`src/rtl/seg_scan_controller.sv`:
```
// Scan sequencer for a 4-digit 7-segment display: prescaled scan counter, registered
// active-low anodes, and a frame-synchronous commit buffer for bytes from the UART.
module seg_scan_controller #(
  parameter int CLK_DIV = 20000
) (
  input  logic       clock,
  input  logic       reset,
  input  logic       enable,
  input  logic       rx_valid,
  input  logic [7:0] rx_data,
  output logic [3:0] counter,
  output logic [7:0] data_out,
  output logic [3:0] anode,
  output logic       frame_done,
  output logic       pending,
  output logic       overrun,
  output logic [1:0] dbg_state
);

  // rx_valid is a single-cycle strobe with no ready: the byte is always accepted,
  // and a byte lost to a later strobe is flagged through overrun.
  typedef enum logic [1:0] {IDLE = 2'd0, SCAN = 2'd1, STOP = 2'd2} state_t;

  localparam logic [15:0] DIV_LAST = 16'(CLK_DIV - 1);

  state_t      state_q, state_d;
  logic [15:0] presc_q, presc_d;
  logic [3:0]  cnt_q, cnt_d;
  logic [3:0]  anode_q, anode_d;
  logic [7:0]  data_q, data_d;
  logic [7:0]  buf_q, buf_d;
  logic        pending_q, pending_d;
  logic        overrun_q, overrun_d;
  logic        frame_done_q;
  logic        tick, boundary, commit;

  assign tick     = (state_q != IDLE) && (presc_q == DIV_LAST);
  assign boundary = tick && (cnt_q == 4'hF);
  // While idle nothing is being shown, so a waiting byte can go straight out.
  assign commit   = (state_q == IDLE) ? pending_q : boundary;

  always_comb begin
    state_d   = state_q;
    presc_d   = presc_q;
    cnt_d     = cnt_q;
    anode_d   = 4'hF;
    data_d    = data_q;
    buf_d     = buf_q;
    pending_d = pending_q;
    overrun_d = overrun_q;

    case (state_q)
      IDLE: begin
        presc_d = 16'd0;
        cnt_d   = 4'd0;
        if (enable) state_d = SCAN;
      end
      SCAN: begin
        if (!enable) state_d = STOP;
      end
      STOP: begin
        if (boundary)    state_d = IDLE;
        else if (enable) state_d = SCAN;
      end
      default: state_d = IDLE;
    endcase

    if (state_q != IDLE) begin
      presc_d = tick ? 16'd0 : presc_q + 16'd1;
      cnt_d   = tick ? cnt_q + 4'd1 : cnt_q;
    end

    // Anodes follow the current counter one clock late to line up with the char generator.
    if (state_q != IDLE && cnt_q[1:0] != 2'd3) anode_d = ~(4'b1000 >> cnt_q[3:2]);

    if (commit && pending_q) begin
      data_d    = buf_q;
      pending_d = 1'b0;
    end
    if (rx_valid) begin
      buf_d     = rx_data;
      pending_d = 1'b1;
      if (pending_q && !commit) overrun_d = 1'b1;
    end
  end

  always_ff @(posedge clock) begin
    if (reset) begin
      state_q      <= IDLE;
      presc_q      <= 16'd0;
      cnt_q        <= 4'd0;
      anode_q      <= 4'hF;
      data_q       <= 8'h00;
      buf_q        <= 8'h00;
      pending_q    <= 1'b0;
      overrun_q    <= 1'b0;
      frame_done_q <= 1'b0;
    end else begin
      state_q      <= state_d;
      presc_q      <= presc_d;
      cnt_q        <= cnt_d;
      anode_q      <= anode_d;
      data_q       <= data_d;
      buf_q        <= buf_d;
      pending_q    <= pending_d;
      overrun_q    <= overrun_d;
      frame_done_q <= boundary;
    end
  end

  assign counter    = cnt_q;
  assign data_out   = data_q;
  assign anode      = anode_q;
  assign frame_done = frame_done_q;
  assign pending    = pending_q;
  assign overrun    = overrun_q;
  assign dbg_state  = state_q;

endmodule

```
`config.mk`:
```
export PLATFORM = ihp-sg13g2
export DESIGN_NAME = seg_scan_controller
export DESIGN_NICKNAME = d
export VERILOG_FILES = /design/src/rtl/seg_scan_controller.sv
export SDC_FILE = /design/constraint.sdc
export NUM_CORES = 1
export LEC_CHECK = 0
export BUFFER_PORTS_ARGS = -buffer_cell sg13g2_buf_4
export CORE_ASPECT_RATIO = 0.8
export CORE_UTILIZATION = 49
export DETAILED_ROUTE_END_ITERATION = 8
export PLACE_DENSITY = 0.72
export SYNTH_ARGS = -nofsm -noshare
export SYNTH_HDL_FRONTEND = slang
export SYNTH_SLANG_ARGS = --single-unit
export TNS_END_PERCENT = 20
```
`constraint.sdc`:
```
create_clock -name clock -period 1.5 [get_ports clock]
set_input_delay 0.15 -clock clock [delete_from_list [all_inputs] [get_ports clock]]
set_output_delay 0.15 -clock clock [all_outputs]
set_load 0.05 [all_outputs]
```
# Word-level counts from Yosys, hierarchy flattened
# Cells that the tools add are included.
word_totals:
  ff_bits: 45
  latchBits: 0
  mem_bits_rw: 0
  romBits: 0
  input_bits: 12
  output_inout_bits: 21
  elab_cells: 47
  n_memories: 0
classes:
  add_sub_neg: 2
  mul: 0
  n_div: 0
  magnitude_cmp: 0
  n_eq_ne: 7
  n_shift: 1
  n_mux: 13
  bitwise_logic: 2
  n_reduce_logical: 13
op_table:
  columns: ["op", "n"]
  rows:
  - ["16-bit 2-to-1 mux", 3]
  - ["16-bit by 1-bit adder with 16-bit output, second input constant", 1]
  - ["16-bit by 15-bit == test with 1-bit output, second input constant", 1]
  - ["4-bit 2-to-1 mux", 3]
  - ["2-bit 2-to-1 mux", 3]
  - ["2-bit != test, second input constant", 3]
  - ["2-bit case mux with 3 select lines", 1]
  - ["2-bit nonzero test", 3]
  - ["1-bit logical AND", 5]
  - ["4-bit by 1-bit adder with 4-bit output, second input constant", 1]
  - ["4-bit == test, second input constant", 1]
  - ["4-bit inverter", 1]
  - ["2-bit AND reduction", 2]
  - ["4-bit by 2-bit right shift with 4-bit output, first input constant", 1]
  - ["1-bit 2-to-1 mux", 3]
  - ["2-bit by 1-bit == test with 1-bit output, second input constant", 1]
  - ["2-bit == test, second input constant", 1]
  - ["2-bit logical NOT", 1]
  - ["2-bit OR reduction", 1]
  - ["1-bit logical NOT", 1]
  - ["1-bit inverter", 1]

# Depth between registers and ports, before layout
logic_depth:
  word_depth: 7
  ltp_mapped: 6
  ltp_nobuf: 5

# Least setup slack after synthesis
# OpenSTA, ideal clock, no wires.
synth_timing:
  kind: "register to register"
  from: "reg state_q[1], in the netlist dbg_state[1]"
  to: "reg data_q[0], in the netlist data_out[0]"
  setup_ps: 118
  arrival_ps: 1093
  required_time_ps: 1382
  path_slack_ps: 289
  path_stages_with_launch: 6
  n_path_buf: 0
  synth_period_minus_slack_ps: 1211
  path_cell_list: "dfrbpq_1 -> or2_1 -> nand2_1 -> nor4_2 -> a21oi_2 -> mux2_1"
synth_via:
  elab_chain_cells: 5
  word_cells_on_any_way: 6
  classes_between: "1 x mux; 5 x reduce/logical"
synth_rtl:
  columns: ["item", "line_no", "text"]
  rows:
  - ["from (decl)", "26", "state_t state_q, state_d;"]
  - ["from (signal assigned)", "99", "state_q <= state_d;"]
  - ["2-bit nonzero test", "37", "assign tick = (state_q != IDLE) && (presc_q == DIV_LAST);"]
  - ["1-bit logical AND", "37", null]
  - ["1-bit logical AND", "38", "assign boundary = tick && (cnt_q == 4'hF);"]
  - ["1-bit 2-to-1 mux (*)", "40", "assign commit = (state_q == IDLE) ? pending_q : boundary;"]
  - ["1-bit logical AND (*)", "76", "if (commit && pending_q) begin"]
  - ["to (signal assigned)", "103", "data_q <= data_d;"]
  - ["to (decl)", "30", "logic [7:0] data_q, data_d;"]
# Every way passes the cells marked *; elsewhere a longest branch is shown, timed or not.
# A chain may end at the register's enable or synchronous reset.

# Worst setup path after layout
layout_timing:
  from: "reg presc_q[9]"
  to: "reg data_q[0], in the netlist data_out[0]"
layout_via:
  elab_chain_cells: 5
layout_rtl:
  columns: ["item", "line_no", "text"]
  rows:
  - ["from (decl)", "27", "logic [15:0] presc_q, presc_d;"]
  - ["from (signal assigned)", "100", "presc_q <= presc_d;"]
  - ["16-bit by 15-bit == test with 1-bit output", "37", null]
  - ["1-bit logical AND", "37", null]
  - ["1-bit logical AND", "38", null]
  - ["1-bit 2-to-1 mux", "40", null]
  - ["1-bit logical AND", "76", null]
# Every way passes these cells.

==> results.md <==
* Die area at 0.0151 sq mm
* R2r worst-path depth at 5
* RD Place Congestion at between 0.4 and 0.5
* Setup Buffers After CTS at 0
* Library cells used by synthesis at 26
* Most frequent cells in the layout: dfrbpq_1 (45), tiehi (45), buf_4 (41)
* Area after DPL at 0.00456 sq mm
* Average size of a mapped cell at 18.7 sq um
* R2R Setup Slk at between 0.2 and 0.25 ns
* # DRC at 0
* Cells after Synth at 201
* HPWL after DPL at between 4000 and 5000 um
* Metal4 wire len at approximately 12 um
* Via Count at 1,467
* Slew at the pin closest to its max-slew limit at approximately 0.27 ns
* Post-synthesis register bit count at 45
* H-tree levels at 3
* Clk buf depth at 2
* Final worst setup slack at 0.228 ns
* Hold depth at 3
* Hold Crit Start: enable
* Crit end category: flop
* Yosys warning count at 1
* R2R Path Start: presc_q[9]$_SDFF_PP0_
* Congestion Overflow GR at 0
* Maximum VDD drop at approximately 3.9 mV
* Dpl ws at ~0.25 ns
* Metal3 WL at around 2600 um
* ANT cells at 0
* Max Cap Viol at 0
* Detail Route Antenna Nets at 0
* Clk_skew at 0.00431 ns
* Setup TNS at 0 ns
* Worst Path Required at 1.61 ns
* Fin. Hold Viols at 0
* CTS tree: built
* Worst Hold Class: input port to flop
* Fmax at 786 MHz
* Final Slew Violations at 0
* CP Launch Type: flop
* Router iterations before antenna repair at 4
* Unrepaired setup endpoints after global routing: no
* WP data arrival at 1.38 ns
* Clock Pin Slew Worst Setup and Hold Paths at 0.04 ns
* Final hold slack at 0.0736 ns
* Crit path max fanout at 8
* Hold buffer count at cts at 0
* Largest net degree at the start of global routing at 9
* Vias in the first global route at 1,571
* Clock period minus final worst setup slack at roughly 1.3 ns
* Mapped cell area at 0.00376 sq mm
* RR Endpoint: data_out[0]$_SDFFE_PP0P_
* Post-CTS sizing at 0
* IO Port Bufs at 32
* Wl on Metal2 at 2920 um
* Nets at roughly 300
* Max-fanout violation count at 0
* Share of cells above drive strength 1 at 0.158
* Site Rows at 20
* Leakage at 0.189 uW
* Sequential share of the synthesized area at 0.586
* Global-route wire length before repair at 8950 um
* CTS root buffer: buf_4
* Clock Latency Late Sink at 0.23 ns
* Initial drt markers at 60
* Status: finished, final reports clean
* WL final at 5560 um
* DIE HEIGHT at around 110 um
* Total Routing Usage GR at 0.0553
* Initial core utilization at 0.511
* Power Density at 476 mW/mm^2
* Tapcell Cnt at 0
* Drt via density at 5.02
* Core box area at 0.00737 sq mm
* # setup viols final at 0
* Routed WL per cell at roughly 19 um
* Syn-to-layout area delta at 25.1%
* Pwr Total at 2240 uW
* I/O pin count at 33
* Worst rel slew slack at 0.891
* TritonCTS buffer count at 9
* Sink Count at 45
* Die Width at about 130 um
* Antenna violations before repair at 0
* Period utilization at 0.848
* Finished Cell Area at 0.00471 sq mm
* WS Path Type: flop to flop
* Min-Delay Endpoint: dbg_state[0]$_SDFFE_PP0P_
## Yosys cell counts
cell type | count | area (sq um)
a21oi_2 | 1 | 14.5
and2_1 | 2 | 18.1
tiehi | 1 | 7.26
a21oi_1 | 12 | 109
or3_2 | 1 | 14.5
or4_1 | 2 | 29.0
and4_1 | 1 | 14.5
nand2b_1 | 7 | 63.5
nor4_2 | 2 | 43.5
mux2_1 | 8 | 145
nand2_2 | 1 | 10.9
nor3_1 | 3 | 27.2
or2_1 | 2 | 18.1
nand2_1 | 24 | 174
buf_1 | 6 | 43.5
inv_1 | 4 | 21.8
nand4_1 | 4 | 43.5
xor2_1 | 7 | 102
nor2_1 | 24 | 174
xnor2_1 | 12 | 174
nand3_1 | 8 | 72.6
buf_4 | 1 | 14.5
dfrbpq_1 | 45 | 2200
nor2b_1 | 17 | 154
nor4_1 | 4 | 43.5
nand3b_1 | 2 | 25.4
## metal layers
metal / global-route usage / vias to the layer above / part of all wire
Metal5: 0 / - / 0
Metal4: 0 / 0 / 0.0022
Metal3: 0.0932 / 2 / 0.47
Metal2: 0.133 / 626 / 0.53
Metal1: - / 839 / -
## power breakdown
group	switching, uW	internal [uW]
Clock	255	226
Sequential	10.1	1630
Combinational	68.1	51.1
## per-stage QoR
stage / utilization / instances
after floorplan: - / 245
after global placement: 0.619 / 280
after detailed placement: 0.619 / 280
after CTS: 0.639 / 292
after global routing: 0.639 / 292
final: 0.639 / 292
## final cells by class
cell class	count	area [sq um]
tie	45	327
fill	376	2660
sequential	45	2200
clock buffer	9	131
clock inverter	3	16.3
timing repair buffer	42	537
inverter	4	21.8
multi-input combinational	144	1470
## state kept, by name, summed over array words and instances (netlist names)
name and flops:
presc_q 16, buf_q 8, counter 4, data_out 8, anode 4, dbg_state 2, frame_done 1, pending 1
overrun 1
## kinds of logic after synthesis
logic type / synth area share
AND/OR/NAND/NOR: 0.246
flip-flops: 0.586
XOR/XNOR: 0.0733
AO/OA/AOI/OAI: 0.0328
buffers and inverters: 0.0212
multiplexers: 0.0386
other: 0.00193
## critical path, stage by stage (launching register included)
cell and delay, ns:
dfrbpq_1 0.23, nand3_1 0.13, or4_1 0.29, nor4_2 0.17, a21oi_2 0.15, mux2_1 0.18
## worst max path at each step
stage,from,end,slack (ns),cells after the start
final,presc_q[9]$_SDFF_PP0_,data_out[0]$_SDFFE_PP0P_,0.23,5
after global routing,presc_q[0]$_SDFF_PP0_,presc_q[10]$_SDFF_PP0_,0.09,5
after CTS,presc_q[9]$_SDFF_PP0_,data_out[7]$_SDFFE_PP0P_,0.23,5
after detailed placement,presc_q[9]$_SDFF_PP0_,data_out[7]$_SDFFE_PP0P_,0.25,5
after global placement,presc_q[6]$_SDFF_PP0_,data_out[4]$_SDFFE_PP0P_,0.26,5
after floorplan,dbg_state[1]$_SDFFE_PP0P_,data_out[0]$_SDFFE_PP0P_,0.29,5
(Power assumes the default switching activity.)
